==> src/rtl/alu_writeback.sv <==
// Execute/writeback stage: owns the accumulator and Z/C flags, registers
// register-file writes one cycle after execute, squashes the instruction
// after a skip, and saves/restores context around interrupts.
module alu_writeback #(
    parameter int unsigned     REG_ADDR_W  = 5,
    parameter logic      [7:0] ACCUM_RESET = 8'h00
) (
    input  logic                  clk,
    input  logic                  reset_n,
    input  logic                  in_valid,
    input  logic                  stall,
    input  logic [7:0]            alu_result,
    input  logic                  accum_write,
    input  logic                  reg_write,
    input  logic [REG_ADDR_W-1:0] reg_addr,
    input  logic                  z_write,
    input  logic                  zout,
    input  logic                  c_write,
    input  logic                  cout,
    input  logic                  retint,
    input  logic                  skip,
    input  logic                  int_enter,
    output logic [7:0]            accum,
    output logic                  z_flag,
    output logic                  c_flag,
    output logic                  skip_pending,
    output logic                  rf_we,
    output logic [REG_ADDR_W-1:0] rf_waddr,
    output logic [7:0]            rf_wdata,
    output logic                  intr_return
);

    localparam logic [0:0] StNormal   = 1'b0;
    localparam logic [0:0] StSkipPend = 1'b1;

    logic [0:0]            state_q, state_d;
    logic [7:0]            accum_q, accum_d;
    logic                  z_q, z_d;
    logic                  c_q, c_d;
    logic [7:0]            sh_accum_q, sh_accum_d;
    logic                  sh_z_q, sh_z_d;
    logic                  sh_c_q, sh_c_d;
    logic                  sh_skip_q, sh_skip_d;
    logic                  rf_we_q, rf_we_d;
    logic [REG_ADDR_W-1:0] rf_waddr_q, rf_waddr_d;
    logic [7:0]            rf_wdata_q, rf_wdata_d;
    logic                  intr_return_q, intr_return_d;

    logic accept;
    logic squash;
    logic exec;
    logic exec_ret;

    assign accept   = in_valid & ~stall;
    assign squash   = accept & (state_q == StSkipPend);
    assign exec     = accept & (state_q == StNormal);
    assign exec_ret = exec & retint;

    // Architectural context, skip FSM and interrupt shadow next-state
    always_comb begin
        state_d    = state_q;
        accum_d    = accum_q;
        z_d        = z_q;
        c_d        = c_q;
        sh_accum_d = sh_accum_q;
        sh_z_d     = sh_z_q;
        sh_c_d     = sh_c_q;
        sh_skip_d  = sh_skip_q;

        if (exec_ret) begin
            // Restore wins over the retint's own accum/flag writes and its skip
            accum_d = sh_accum_q;
            z_d     = sh_z_q;
            c_d     = sh_c_q;
            state_d = sh_skip_q ? StSkipPend : StNormal;
        end else if (exec) begin
            if (accum_write) accum_d = alu_result;
            if (z_write)     z_d     = zout;
            if (c_write)     c_d     = cout;
            if (skip)        state_d = StSkipPend;
        end else if (squash) begin
            // Squashed instruction's own skip is ignored: skips never chain
            state_d = StNormal;
        end

        // Save the post-edge context, then force NORMAL so the ISR's first
        // instruction always executes
        if (int_enter) begin
            sh_accum_d = accum_d;
            sh_z_d     = z_d;
            sh_c_d     = c_d;
            sh_skip_d  = (state_d == StSkipPend);
            state_d    = StNormal;
        end
    end

    // Register-file write port and return pulse next-state
    always_comb begin
        rf_we_d       = exec & reg_write;
        rf_waddr_d    = rf_waddr_q;
        rf_wdata_d    = rf_wdata_q;
        intr_return_d = exec_ret;
        if (rf_we_d) begin
            rf_waddr_d = reg_addr;
            rf_wdata_d = alu_result;
        end
    end

    // State registers with asynchronous active-low reset
    always_ff @(posedge clk or negedge reset_n) begin
        if (!reset_n) begin
            state_q       <= StNormal;
            accum_q       <= ACCUM_RESET;
            z_q           <= 1'b0;
            c_q           <= 1'b0;
            sh_accum_q    <= 8'h00;
            sh_z_q        <= 1'b0;
            sh_c_q        <= 1'b0;
            sh_skip_q     <= 1'b0;
            rf_we_q       <= 1'b0;
            rf_waddr_q    <= '0;
            rf_wdata_q    <= 8'h00;
            intr_return_q <= 1'b0;
        end else begin
            state_q       <= state_d;
            accum_q       <= accum_d;
            z_q           <= z_d;
            c_q           <= c_d;
            sh_accum_q    <= sh_accum_d;
            sh_z_q        <= sh_z_d;
            sh_c_q        <= sh_c_d;
            sh_skip_q     <= sh_skip_d;
            rf_we_q       <= rf_we_d;
            rf_waddr_q    <= rf_waddr_d;
            rf_wdata_q    <= rf_wdata_d;
            intr_return_q <= intr_return_d;
        end
    end

    assign accum        = accum_q;
    assign z_flag       = z_q;
    assign c_flag       = c_q;
    assign skip_pending = (state_q == StSkipPend);
    assign rf_we        = rf_we_q;
    assign rf_waddr     = rf_waddr_q;
    assign rf_wdata     = rf_wdata_q;
    assign intr_return  = intr_return_q;

endmodule

==> config.mk <==
export PLATFORM = ihp-sg13g2
export DESIGN_NAME = alu_writeback
export DESIGN_NICKNAME = d
export VERILOG_FILES = /design/src/rtl/alu_writeback.sv
export SDC_FILE = /design/constraint.sdc
export NUM_CORES = 1
export LEC_CHECK = 0
export ABC_AREA = 1
export BUFFER_PORTS_ARGS = -buffer_cell sg13g2_buf_4
export CAP_MARGIN = 20
export CORE_AREA = 20 20 102 105
export DETAILED_ROUTE_END_ITERATION = 6
export DIE_AREA = 0 0 122 125
export PLACE_DENSITY = 0.75
export SLEW_MARGIN = 40
export SYNTH_ARGS = -nofsm -noshare
export SYNTH_HDL_FRONTEND = slang
export SYNTH_SLANG_ARGS = --single-unit
==> constraint.sdc <==
create_clock -name clk -period 0.9 [get_ports clk]
set_input_delay 0.09 -clock clk [delete_from_list [all_inputs] [get_ports clk]]
set_output_delay 0.09 -clock clk [all_outputs]
set_load 0.02 [all_outputs]
Word-level counts from Yosys, hierarchy flattened --
Index checks and enable logic that the tools add are counted.
Storage, ports and cells: flip-flop bits (word level) 37, input bits 26, logic and storage cells 34
Operators by class: mux-type cells 15, bitwise logic cells 7
Operators with widths (count):
- 2-to-1 mux 8 bit | 3
- 2-to-1 mux 1 bit | 12
- AND 1 bit | 5
- inverter 1 bit | 2

Logic depth before layout (Yosys ltp) --
Gate-level depths: netlist (run 1).
word-level depth 7, depth in mapped cells 9, mapped depth without buffers 8

Worst setup path after synthesis (run 1) --
No wires, ideal clock.
kind reg2reg, from reg state_q, in the netlist skip_pending, to reg sh_c_q, library setup time 0.118 ns, data arrival time 0.848 ns, path slack -0.066 ns, stages on the path, launching flop included 8, path buffers 1, cell sequence dfrbpq_1 > nor3_2 > buf_2 > nand3_1 > nand3_1 > nand2_2 > nand2_2 > nand2_2
On the way: cells in the longest elaborated chain, start to end 4, elaborated cells between the ends (all ways) 5
RTL lines:
- from (decl) | line 36 | logic [0:0] state_q, state_d;
- from (signal assigned) | line 112 | state_q <= StNormal;
- from (signal assigned) | line 125 | state_q <= state_d;
- inverter 1 bit * | line 56 | assign exec = accept & (state_q == StNormal);
- AND 1 bit * | line 56
- 2-to-1 mux 1 bit or AND 1 bit (tied branches) | line 76, 57
- 2-to-1 mux 1 bit * | line 70 | if (exec_ret) begin
- named net c_d | line 39 | logic c_q, c_d;
- to (signal assigned) | line 118 | sh_c_q <= 1'b0;
- to (signal assigned) | line 131 | sh_c_q <= sh_c_d;
- to (decl) | line 42 | logic sh_c_q, sh_c_d;
The timed path passes the listed nets; every way through them passes the cells marked *. A chain may end at the register's enable or synchronous reset.

Worst setup path after layout (run 1) --
from reg state_q, in the netlist skip_pending, to reg sh_accum_q[3]
On the way: cells in the longest elaborated chain, start to end 4, elaborated cells between the ends (all ways) 5
RTL lines:
- inverter 1 bit * | line 56
- AND 1 bit * | line 56
- 2-to-1 mux 8 bit or AND 1 bit (tied branches) | line 76, 57
- 2-to-1 mux 8 bit * | line 70
- to (signal assigned) | line 129 | sh_accum_q <= sh_accum_d;
- to (decl) | line 40 | logic [7:0] sh_accum_q, sh_accum_d;
Mark *: on every way between the ends. The rest lies on a longest branch, timed or not.

==> results by group, run 1 <==
Floorplanning
  • Die Y: about 130 µm
  • CORE AREA: between 6000 and 7000 µm²
  • Die area: roughly 15000 µm²
  • Top-Level Pins: 52
  • Die Wd: ~120 µm
  • # rows: 21
  • Initial Util: 0.466
  • Tapcell Cnt: 0

Final layout
  • ANT cells: 0
  • Nets: about 270
  • Filler cell count: approximately 320
  • Non-filler cells, final: around 240
  • Share of layout cells above drive strength 1: 0.355
  • Area grow syn2layout: 35.2%

Flow run
  • Max Cap Viol: 0

Run status
  • Violated checks: setup timing
  • Status: finished with violations

Setup path
  • Critical path class: flip-flop to flip-flop
  • Critical path startpoint: skip_pending
  • Critical path arrival: 1.05 ns
  • Crit path capture: sh_accum_q[3]
  • R2R Setup Slk: -0.04 ns
  • Crit end category: flip-flop
  • Worst Path Max Fanout: 8
  • CP Launch Type: flip-flop
  • Reg2reg end: sh_accum_q[3]
  • Worst Path Required: about 1.0 ns
  • Reg2reg path depth: 8
  • Startpoint of the worst register-to-register path: skip_pending

Route
  • DR iter-0 viols: 46
  • Final WL: between 5000 and 6000 µm
  • Post-route ant nets: 0
  • Wire length on Metal2: 3100 µm
  • Vias per cell: roughly 5.4
  • DR DRC count: 0
  • Routed wl Metal3: about 2700 µm
  • Vias: approximately 1300
  • Wire length on Metal4: approximately 47 µm
  • Max layer used: Metal4
  • Drt first pass iters: 4
  • Avg WL per Cell: roughly 24 µm

Clocking
  • Reg clk slew, reported paths: approximately 0.04 ns
  • Clk sinks: 37
  • TritonCTS Buffers: 9
  • Clk Latency, worst-skew pair: 0.23 ns
  • CTS tree: built
  • H-tree depth: 3
  • Clk buf depth: 2
  • CTS Hold Bufs: 0
  • CTS root buf: buf_4

Power and ir drop
  • Worst VDD drop: 0.0122 V
  • Internal: ~3.5 mW
  • PD cells: 1070 nW/µm²
  • Switching Fraction: 0.204
  • Sequential Power Share: 0.624
  • Leakage: roughly 180 nW
  • Psw: 0.890 mW
  • Comb power frac: 0.203
  • Clock share of power: 0.173

Global route
  • Vias in the first global route: around 1400
  • First-pass GRT wire length: a little over 9000 µm
  • Gr ovfl total: 0
  • Tot GR Track Use: 0.0554
  • Largest net degree at the start of global routing: 9
  • Initial antenna violation count: 0

STA
  • Slew Limit Fails: 0
  • RSZ-0062 raised after global routing: true
  • Final setup fails: 8
  • Setup ws final: -0.0375 ns
  • Slew Limit Headroom: 0.914
  • Ratio of final minimum period to clock period: 1.04
  • Worst slew pin tran: approximately 0.21 ns
  • Pins over their fanout limit: 0
  • Max Fclk: between 1000 and 1500 MHz
  • Hold Vio Cnt, Final: 0
  • Crit path time final: around 0.94 ns
  • Clock Skews: slightly above 0.003 ns

Yosys
  • Syn Area/Cell: 18.7 µm²
  • Library cells used by synthesis: 17
  • Yosys reg bits: 37
  • Netlist area before placement: ~3000 µm²
  • Sequential share of the synthesized area: 0.601
  • Syn Nets: 187
  • Synth warn: 1
  • Syn Inst Count: roughly 160

Placement
  • Pre-CTS WS: -0.0556 ns
  • Port-buffer cells: ~50
  • Cells after DPL: between 200 and 250
  • Dpl hpwl: between 4000 and 5000 µm
  • GP Congestion: 0.465

Hold path
  • Hold WC Path Type: input port to flip-flop
cell usage in the layout, fill, tap and decap left out, drive strengths merged:
master,Yosys,final
buf,7,85
nand2,42,42
dfrbpq,37,37
nand3,28,28
inv,11,14
mux2,13,13
and2,9,9
nand2b,8,8
a21oi,2,2
o21ai,2,2
nor3,1,1
nor2b,1,1
what timing repair did:
item                                    in CTS  in global routing
gates resized for setup                      2                  7
gates cloned                                 0                  0
pin swaps                                    5                  4
setup buffers                                3                  3
endpoints found under the setup margin      19                 33
power by group through the flow:
| stage | registers (mW) | logic, mW | clock network, mW |
|---|---|---|---|
| after detailed placement | 2.75 | 0.865 | 0 |
| after floorplan | 2.85 | 0.293 | 0 |
| final | 2.73 | 0.885 | 0.754 |
| after global placement | 2.75 | 0.854 | 0 |
| after CTS | 2.73 | 0.877 | 0.775 |
| after global routing | 2.75 | 0.962 | 0.838 |
worst min-delay path by stage:
stage | start | to | slack [ns] | cells past startpoint
floorplan | reset_n | accum[0] | 0.19 | 0
global placement | int_enter | sh_accum_q[1] | 0.28 | 3
detailed placement | int_enter | sh_accum_q[0] | 0.28 | 3
CTS | alu_result[4] | rf_wdata[4] | 0.05 | 2
global route | alu_result[0] | rf_wdata[0] | 0.04 | 2
finish | alu_result[4] | rf_wdata[4] | 0.06 | 2
routing by layer:
| metal | track usage | up-vias |
|---|---|---|
| Metal5 | 0 | - |
| Metal3 | 0.0925 | 5 |
| Metal2 | 0.133 | 586 |
| Metal1 | - | 711 |
| Metal4 | 0 | 0 |
Yosys cell counts:
master     n  area share
and2_1     9       0.027
nand2_1   36       0.087
o21ai_1    2      0.0060
buf_4      1      0.0048
buf_2      1      0.0030
nand2_2    6       0.022
a21oi_1    2      0.0060
nor3_2     1      0.0054
buf_8      3       0.023
buf_1      2      0.0048
nand2b_1   8       0.024
inv_1      9       0.016
mux2_1    13       0.078
nor2b_1    1      0.0030
inv_2      2      0.0048
nand3_1   28       0.084
dfrbpq_1  37        0.60
critical path, stage by stage (launching register included):
cell and delay, ns:
dfrbpq_2 0.19, nor3_2 0.09, buf_2 0.12, nand2_2 0.12, buf_1 0.10, nand2_1 0.03, nand3_1 0.08, nand3_1 0.06
nand2_1 0.05
final cells by class:
cell class / instances / area (µm²) / area share
sequential: 37 / 1810 / 0.445
multi-input combinational: 106 / 1050 / 0.257
timing repair buffer: 76 / 1010 / 0.246
clock buffer: 9 / 131 / 0.0320
inverter: 11 / 63.5 / 0.0156
clock inverter: 3 / 16.3 / 0.00400
sequential cells by signal, indices dropped and copies added (netlist names):
name	count
accum	8
c_flag	1
intr_return	1
rf_waddr	5
rf_wdata	8
rf_we	1
sh_accum_q	8
sh_c_q	1
sh_skip_q	1
sh_z_q	1
skip_pending	1
z_flag	1
cell families after synthesis:
| logic type | share of synthesized area |
|---|---|
| AOI/OAI and AO/OA | 0.0120 |
| and+or+nand+nor | 0.252 |
| DFF | 0.601 |
| buffers and inverters | 0.0571 |
| muxes | 0.0782 |
metrics by stage:
stage	util	power, mW	instance area (µm²)	setup TNS, ns	hold WS [ns]
5_1_grt	0.630	4.55	4080	-2.55	0.0365
4_1_cts	0.621	4.38	4020	-0.102	0.0465
3_3_place_gp	0.594	3.60	3850	-0.00445	0.278
2_1_floorplan	-	3.15	3020	-0.432	0.187
6_report	0.630	4.37	4080	-0.0744	0.0555
3_5_place_dp	0.594	3.62	3850	-0.258	0.280
(Power assumes the default switching activity.)
==> run 2: changes to the inputs <==
Settings changed: CORE_AREA 20 20 102 105 to 18 18 100 103, DIE_AREA 0 0 122 125 to 0 0 118 121.
==> run 2 against run 1 <==
Against the previous run: cell count up 3.3%; fmax down 0.53%; wire length fell by 2.3%; clock skew barely moved; sequential share of layout area fell by 0.89 points; the run still ends with setup timing unresolved; sequential cell count is the same; clock-buffer cell count increased by 4; non-clock buffer count rose by 4.
==> results by group, run 2 (synthesis results as in run 1) <==
Final layout
  • Layout Utilization: 0.614
  • Nets: roughly 270
  • Design area: between 4000 and 5000 µm²
  • Area grow syn2layout: 38.0%
  • ANT cells: 0
  • Most common cell after layout, fill and taps aside: buf_4
  • Filler cell count: ~330
  • Most frequent cells in the layout: buf_4, dfrbpq_1, nand3_1, nand2_1, buf_1
  • Share of layout cells above drive strength 1: 0.368

Clocking
  • TritonCTS Buffers: 9
  • Reg clk slew, reported paths: 0.04 ns
  • Clk sinks: 37
  • CTS tree: built
  • Clk buf depth: 2
  • H-tree depth: 3
  • CTS root buf: buf_4
  • Clk Latency, worst-skew pair: ~0.22 ns

Floorplanning
  • Tapcell Cnt: 0
  • Die area: around 14000 µm²
  • CORE AREA: 6790 µm²
  • Die Wd: around 120 µm
  • Die Y: roughly 120 µm
  • # rows: 22
  • Top-Level Pins: between 50 and 60
  • Initial Util: 0.445

STA
  • Setup ws final: -0.0425 ns
  • Final setup fails: 5
  • Pins over their fanout limit: 0
  • Worst slew pin tran: approximately 0.22 ns
  • Max Fclk: about 1100 MHz
  • RSZ-0062 raised after global routing: true
  • Clock Skews: around 0.0034 ns
  • Slew Limit Fails: 0
  • Ratio of final minimum period to clock period: 1.05
  • Hold Vio Cnt, Final: 0
  • Crit path time final: between 0.9 and 1 ns
  • Slew Limit Headroom: 0.913

Run status
  • Status: finished with violations
  • Violated checks: setup timing

Setup path
  • Critical path arrival: approximately 1.1 ns
  • CP Cell Sequence: nor3_2 -> buf_2 -> buf_2 -> buf_1 -> nand3_1 -> nand3_1 -> nand3_1 -> nand2_1
  • CP top delay family: simple AND/OR/NAND/NOR gates
  • Critical path class: flip-flop to flip-flop
  • Worst Path Required: 1.01 ns
  • Reg2reg end: sh_accum_q[6]
  • CP Launch Type: flip-flop
  • WP buf/inv: 3
  • Crit end category: flip-flop
  • R2R Setup Slk: -0.04 ns
  • Worst path max stage delay: about 0.19 ns
  • Startpoint of the worst register-to-register path: skip_pending
  • Worst path slowest cell: dfrbpq_2
  • Worst Path Max Fanout: 4
  • Reg2reg path depth: 8
  • CP dominant cell by count: nand3_1

Global route
  • Largest net degree at the start of global routing: 9
  • Vias in the first global route: 1346
  • Initial antenna violation count: 0
  • First-pass GRT wire length: around 8800 µm
  • Tot GR Track Use: 0.0588
  • Gr ovfl total: 0

Placement
  • Dpl hpwl: approximately 4500 µm
  • Port-buffer cells: 51
  • GP Congestion: 0.472
  • Placed Area: 3850 µm²

Hold path
  • Hold WC Path Type: input port to flip-flop
  • Worst Hold Path Cells: 2
  • HP Start: alu_result[4]
  • Hold endpoint: rf_wdata[4]

Route
  • Vias per cell: approximately 5.3
  • Avg WL per Cell: approximately 23 µm
  • Final WL: 5710 µm
  • DR iter-0 viols: just over 60
  • Vias: approximately 1300
  • Drt first pass iters: 4
  • DR DRC count: 0
  • Post-route ant nets: 0

Power and ir drop
  • Leakage: between 200 and 250 nW
  • Worst VDD drop: around 0.0070 V
  • Overall power: 4.42 mW
  • PD cells: 1060 nW/µm²

Flow run
  • Max Cap Viol: 0
[run 2: cell types whose count changed in the layout (fill, tap and decap cells not counted), sizes merged]
cell,change
buf,+8
[run 2: report_power, final]
| part | switching (mW) | internal (mW) |
|---|---|---|
| sequential | 0.115 | 2.62 |
| combinational | 0.388 | 0.493 |
| clock | 0.384 | 0.426 |
| total | 0.887 | 3.53 |
[run 2: area by class of cell]
cell class,count,area [µm²],area share
clock buffer,13,160,0.0383
clock inverter,3,16.3,0.00392
inverter,11,63.5,0.0153
multi-input combinational,106,1070,0.257
sequential,37,1810,0.436
timing repair buffer,80,1040,0.250
[run 2: what timing repair did]
| action | CTS | global route |
|---|---|---|
| gates resized for setup | 1 | 14 |
| setup endpoints to repair | 11 | 33 |
| setup buffers | 5 | 4 |
| hold buffers | 0 | 0 |
| pin swaps | 5 | 10 |
[run 2: stage by stage]
step / std cells / hold slack (ns) / setup WS [ns] / TNS (ns)
after floorplan: 161 / 0.187 / -0.0318 / -0.432
final: 250 / 0.0593 / -0.0425 / -0.0663
after global placement: 225 / 0.282 / 0.00146 / 0
after CTS: 246 / 0.0538 / 0.00117 / 0
after global routing: 250 / 0.0407 / -0.187 / -2.45
after detailed placement: 225 / 0.284 / -0.0202 / -0.0675
[run 2: worst max-delay path by stage]
stage | end | start | slack (ns) | cells past startpoint
after floorplan | sh_c_q | skip_pending | -0.03 | 7
after global placement | sh_accum_q[5] | skip_pending | 0.001 | 7
after detailed placement | sh_accum_q[5] | skip_pending | -0.02 | 7
after CTS | sh_accum_q[0] | skip_pending | 0.001 | 7
after global routing | sh_accum_q[6] | skip_pending | -0.19 | 8
final | sh_accum_q[6] | skip_pending | -0.04 | 8
[run 2: per-layer routing]
| metal | track usage | part of all wire | routed length (µm) |
|---|---|---|---|
| Metal2 | 0.164 | 0.59 | 3360 |
| Metal3 | 0.0832 | 0.40 | 2280 |
| Metal4 | 0 | 0.013 | 73 |
| Metal5 | 0 | 0 | 0 |
==> run 3: changes to the inputs <==
Settings changed: ABC_AREA 1 to 0, GPL_TIMING_DRIVEN from default to 0, PLACE_DENSITY 0.75 to 0.76.
==> run 3 against run 2 <==
Against the previous run: the run still ends with setup timing unresolved; setup slack better by 0.00060 ns; clock-buffer cell count is the same; synthesized cell count shrank 16%; sequential share of layout area fell by 1.3 points; global-route usage rose by 0.79 points; cell count down 10%; final area grew 3.0%; sequential power increased by 9.9%; largest cell class unchanged.
==> results by group, run 3 <==
Run status
  • Status: finished with violations
  • Violated checks: setup timing

Route
  • Drt first pass iters: 4
  • Post-route ant nets: 0
  • Final WL: 6680 µm
  • Wire length on Metal2: 3430 µm
  • Vias: approximately 1400
  • DR iter-0 viols: 58
  • DR DRC count: 0
  • Wire length on Metal4: 212 µm
  • Routed wl Metal3: between 3000 and 4000 µm
  • Avg WL per Cell: 29.8 µm
  • Vias per cell: around 6.2

Clocking
  • Clk sinks: 37
  • TritonCTS Buffers: 9
  • Clk Latency, worst-skew pair: between 0.2 and 0.25 ns
  • CTS Hold Bufs: 0
  • CTS root buf: buf_4
  • Reg clk slew, reported paths: roughly 0.040 ns
  • H-tree depth: 3
  • CTS tree: built
  • Clk buf depth: 2

Placement
  • GP Congestion: 0.522
  • Cells after DPL: around 200
  • Placed Area: 3880 µm²
  • Port-buffer cells: between 50 and 60
  • Dpl hpwl: 5060 µm

STA
  • Crit path time final: between 0.9 and 1 ns
  • Hold Vio Cnt, Final: 0
  • TNS Setup: -0.221 ns
  • Worst slew pin tran: ~0.24 ns
  • Ratio of final minimum period to clock period: 1.05
  • Slew Limit Headroom: 0.905
  • Pins over their fanout limit: 0
  • Clock Skews: 0.00570 ns
  • Max Fclk: 1060 MHz
  • Setup ws final: -0.0419 ns
  • Final setup fails: 8
  • Worst hold slack: 0.0584 ns
  • RSZ-0062 raised after global routing: true
  • Slew Limit Fails: 0

Power and ir drop
  • Clock share of power: 0.165
  • Switching Fraction: 0.215
  • Comb power frac: 0.226
  • PD cells: 1150 nW/µm²
  • Leakage: 195 nW
  • Psw: between 1 and 1.5 mW
  • Worst VDD drop: between 0.008 and 0.009 V
  • Internal: between 3 and 4 mW
  • Sequential Power Share: 0.610

Yosys
  • Most frequent cell after synthesis: dfrbpq_1
  • Sequential share of the synthesized area: 0.595
  • Top_reg_cell synth: dfrbpq_1
  • Netlist area before placement: 3050 µm²
  • Post-synthesis xor/xnor area fraction: 0
  • Synth warn: 1
  • Most common library cells after synthesis: dfrbpq_1, mux2_1, a22oi_1, o21ai_1, mux2_2
  • Syn Area/Cell: 22.6 µm²
  • Post-synthesis simple-gate area fraction: 0.0542
  • Synth area leaders: dfrbpq_1, mux2_1, a22oi_1, o21ai_1, mux2_2
  • Complex-gate fraction of the synthesized area: 0.133
  • Cell taking the most area after synthesis: dfrbpq_1
  • Yosys reg bits: 37
  • Syn Nets: 161
  • Largest family of logic cells by synthesized area: multiplexers
  • Library cells used by synthesis: 20
  • Synth top area share: 0.595
  • Mux cell area share after synthesis: 0.182
  • Syn Inst Count: 135

Floorplanning
  • Initial Util: 0.449
  • CORE AREA: just under 7000 µm²
  • # rows: 22
  • Die area: ~14000 µm²
  • Tapcell Cnt: 0
  • Top-Level Pins: between 50 and 60
  • Die Y: between 100 and 150 µm
  • Die Wd: roughly 120 µm

Global route
  • Vias in the first global route: between 1500 and 2000
  • Initial antenna violation count: 0
  • Gr ovfl total: 0
  • First-pass GRT wire length: between 10000 and 15000 µm
  • Tot GR Track Use: 0.0667
  • Largest net degree at the start of global routing: 9

Setup path
  • Reg2reg end: sh_accum_q[2]
  • Reg2reg path depth: 5
  • Worst Path Max Fanout: 8
  • Startpoint of the worst register-to-register path: skip_pending
  • Critical path startpoint: skip_pending
  • Critical path arrival: between 1 and 1.5 ns
  • Worst Path Required: 1.00 ns
  • CP Launch Type: flip-flop
  • Critical path class: flip-flop to flip-flop
  • Crit path capture: sh_accum_q[2]
  • Crit end category: flip-flop
  • R2R Setup Slk: -0.04 ns

Final layout
  • Most common cell after layout, fill and taps aside: buf_4
  • Filler cell count: ~330
  • Area grow syn2layout: 40.7%
  • Share of layout cells above drive strength 1: 0.397
  • Design area: approximately 4300 µm²
  • ANT cells: 0
  • Most frequent cells in the layout: buf_4, dfrbpq_1, mux2_1, a22oi_1, buf_1
  • Nets: approximately 250
  • Non-filler cells, final: ~220

Hold path
  • Hold WC Path Type: input port to flip-flop

Flow run
  • Max Cap Viol: 0
run 3: cell count changes after synthesis, moves of 4 or more:
cell and change:
nand3_1 -28, and2_1 -6, mux2_1 +11, mux2_2 +6, nand2_1 -33, nand2b_1 -4, a22oi_1 +20, inv_1 -4
nand2_2 -5, o21ai_1 +14
run 3: area by class of cell:
class,count,area [µm²],area share
multi-input combinational,86,1130,0.263
inverter,6,34.5,0.00804
clock buffer,13,160,0.0372
buffer,5,87.1,0.0203
clock inverter,3,16.3,0.00381
sequential,37,1810,0.423
timing repair buffer,74,1050,0.245
run 3: kinds of logic (layout without fill, tap and decap cells):
group / after synthesis / count (layout)
compound gates: 40 / 40
flops: 37 / 37
mux: 30 / 30
simple gates: 16 / 16
buf+inv: 12 / 101
run 3: worst min-delay path by stage:
stage | from | end | slack, ns | cells after the start
floorplan | reset_n | accum[0] | 0.19 | 0
global placement | sh_c_q | sh_c_q | 0.28 | 2
detailed placement | reg_addr[3] | rf_waddr[3] | 0.29 | 2
CTS | reg_addr[0] | rf_waddr[0] | 0.05 | 2
global route | reg_addr[1] | rf_waddr[1] | 0.03 | 2
finish | reg_addr[0] | rf_waddr[0] | 0.06 | 2
run 3: power by group through the flow:
stage | clock network (mW) | registers, mW | logic, mW
detailed placement | 0 | 3.02 | 1.07
finish | 0.810 | 3.00 | 1.11
global route | 0.895 | 3.04 | 1.19
CTS | 0.830 | 3.00 | 1.11
floorplan | 0 | 3.11 | 0.407
global placement | 0 | 2.99 | 1.03
run 3: critical path: stages (launching register included):
cell and delay, ns:
dfrbpq_2 0.21, buf_8 0.08, nor3_2 0.15, nand2b_1 0.13
buf_8 0.09, mux2_1 0.17
run 3: metal layers:
layer | part of all wire | track usage | vias to the layer above
Metal2 | 0.51 | 0.166 | 653
Metal1 | - | - | 702
Metal4 | 0.032 | 0.00380 | 0
Metal3 | 0.45 | 0.106 | 40
Metal5 | 0 | 0 | -
run 3: timing repair:
| action | 4_1_cts | 5_1_grt |
|---|---|---|
| endpoints found under the setup margin | 30 | 25 |
| pin swaps | 4 | 9 |
| setup buffers | 10 | 3 |
| gates cloned | 0 | 0 |
| resized for setup | 18 | 6 |
run 3: per-stage QoR:
stage / power [mW] / setup WS (ns) / utilization
final: 4.92 / -0.0419 / 0.632
after global routing: 5.12 / -0.0967 / 0.632
after CTS: 4.93 / -0.0180 / 0.624
after detailed placement: 4.09 / -0.581 / 0.571
after global placement: 4.02 / -0.304 / 0.559
after floorplan: 3.52 / -0.111 / -
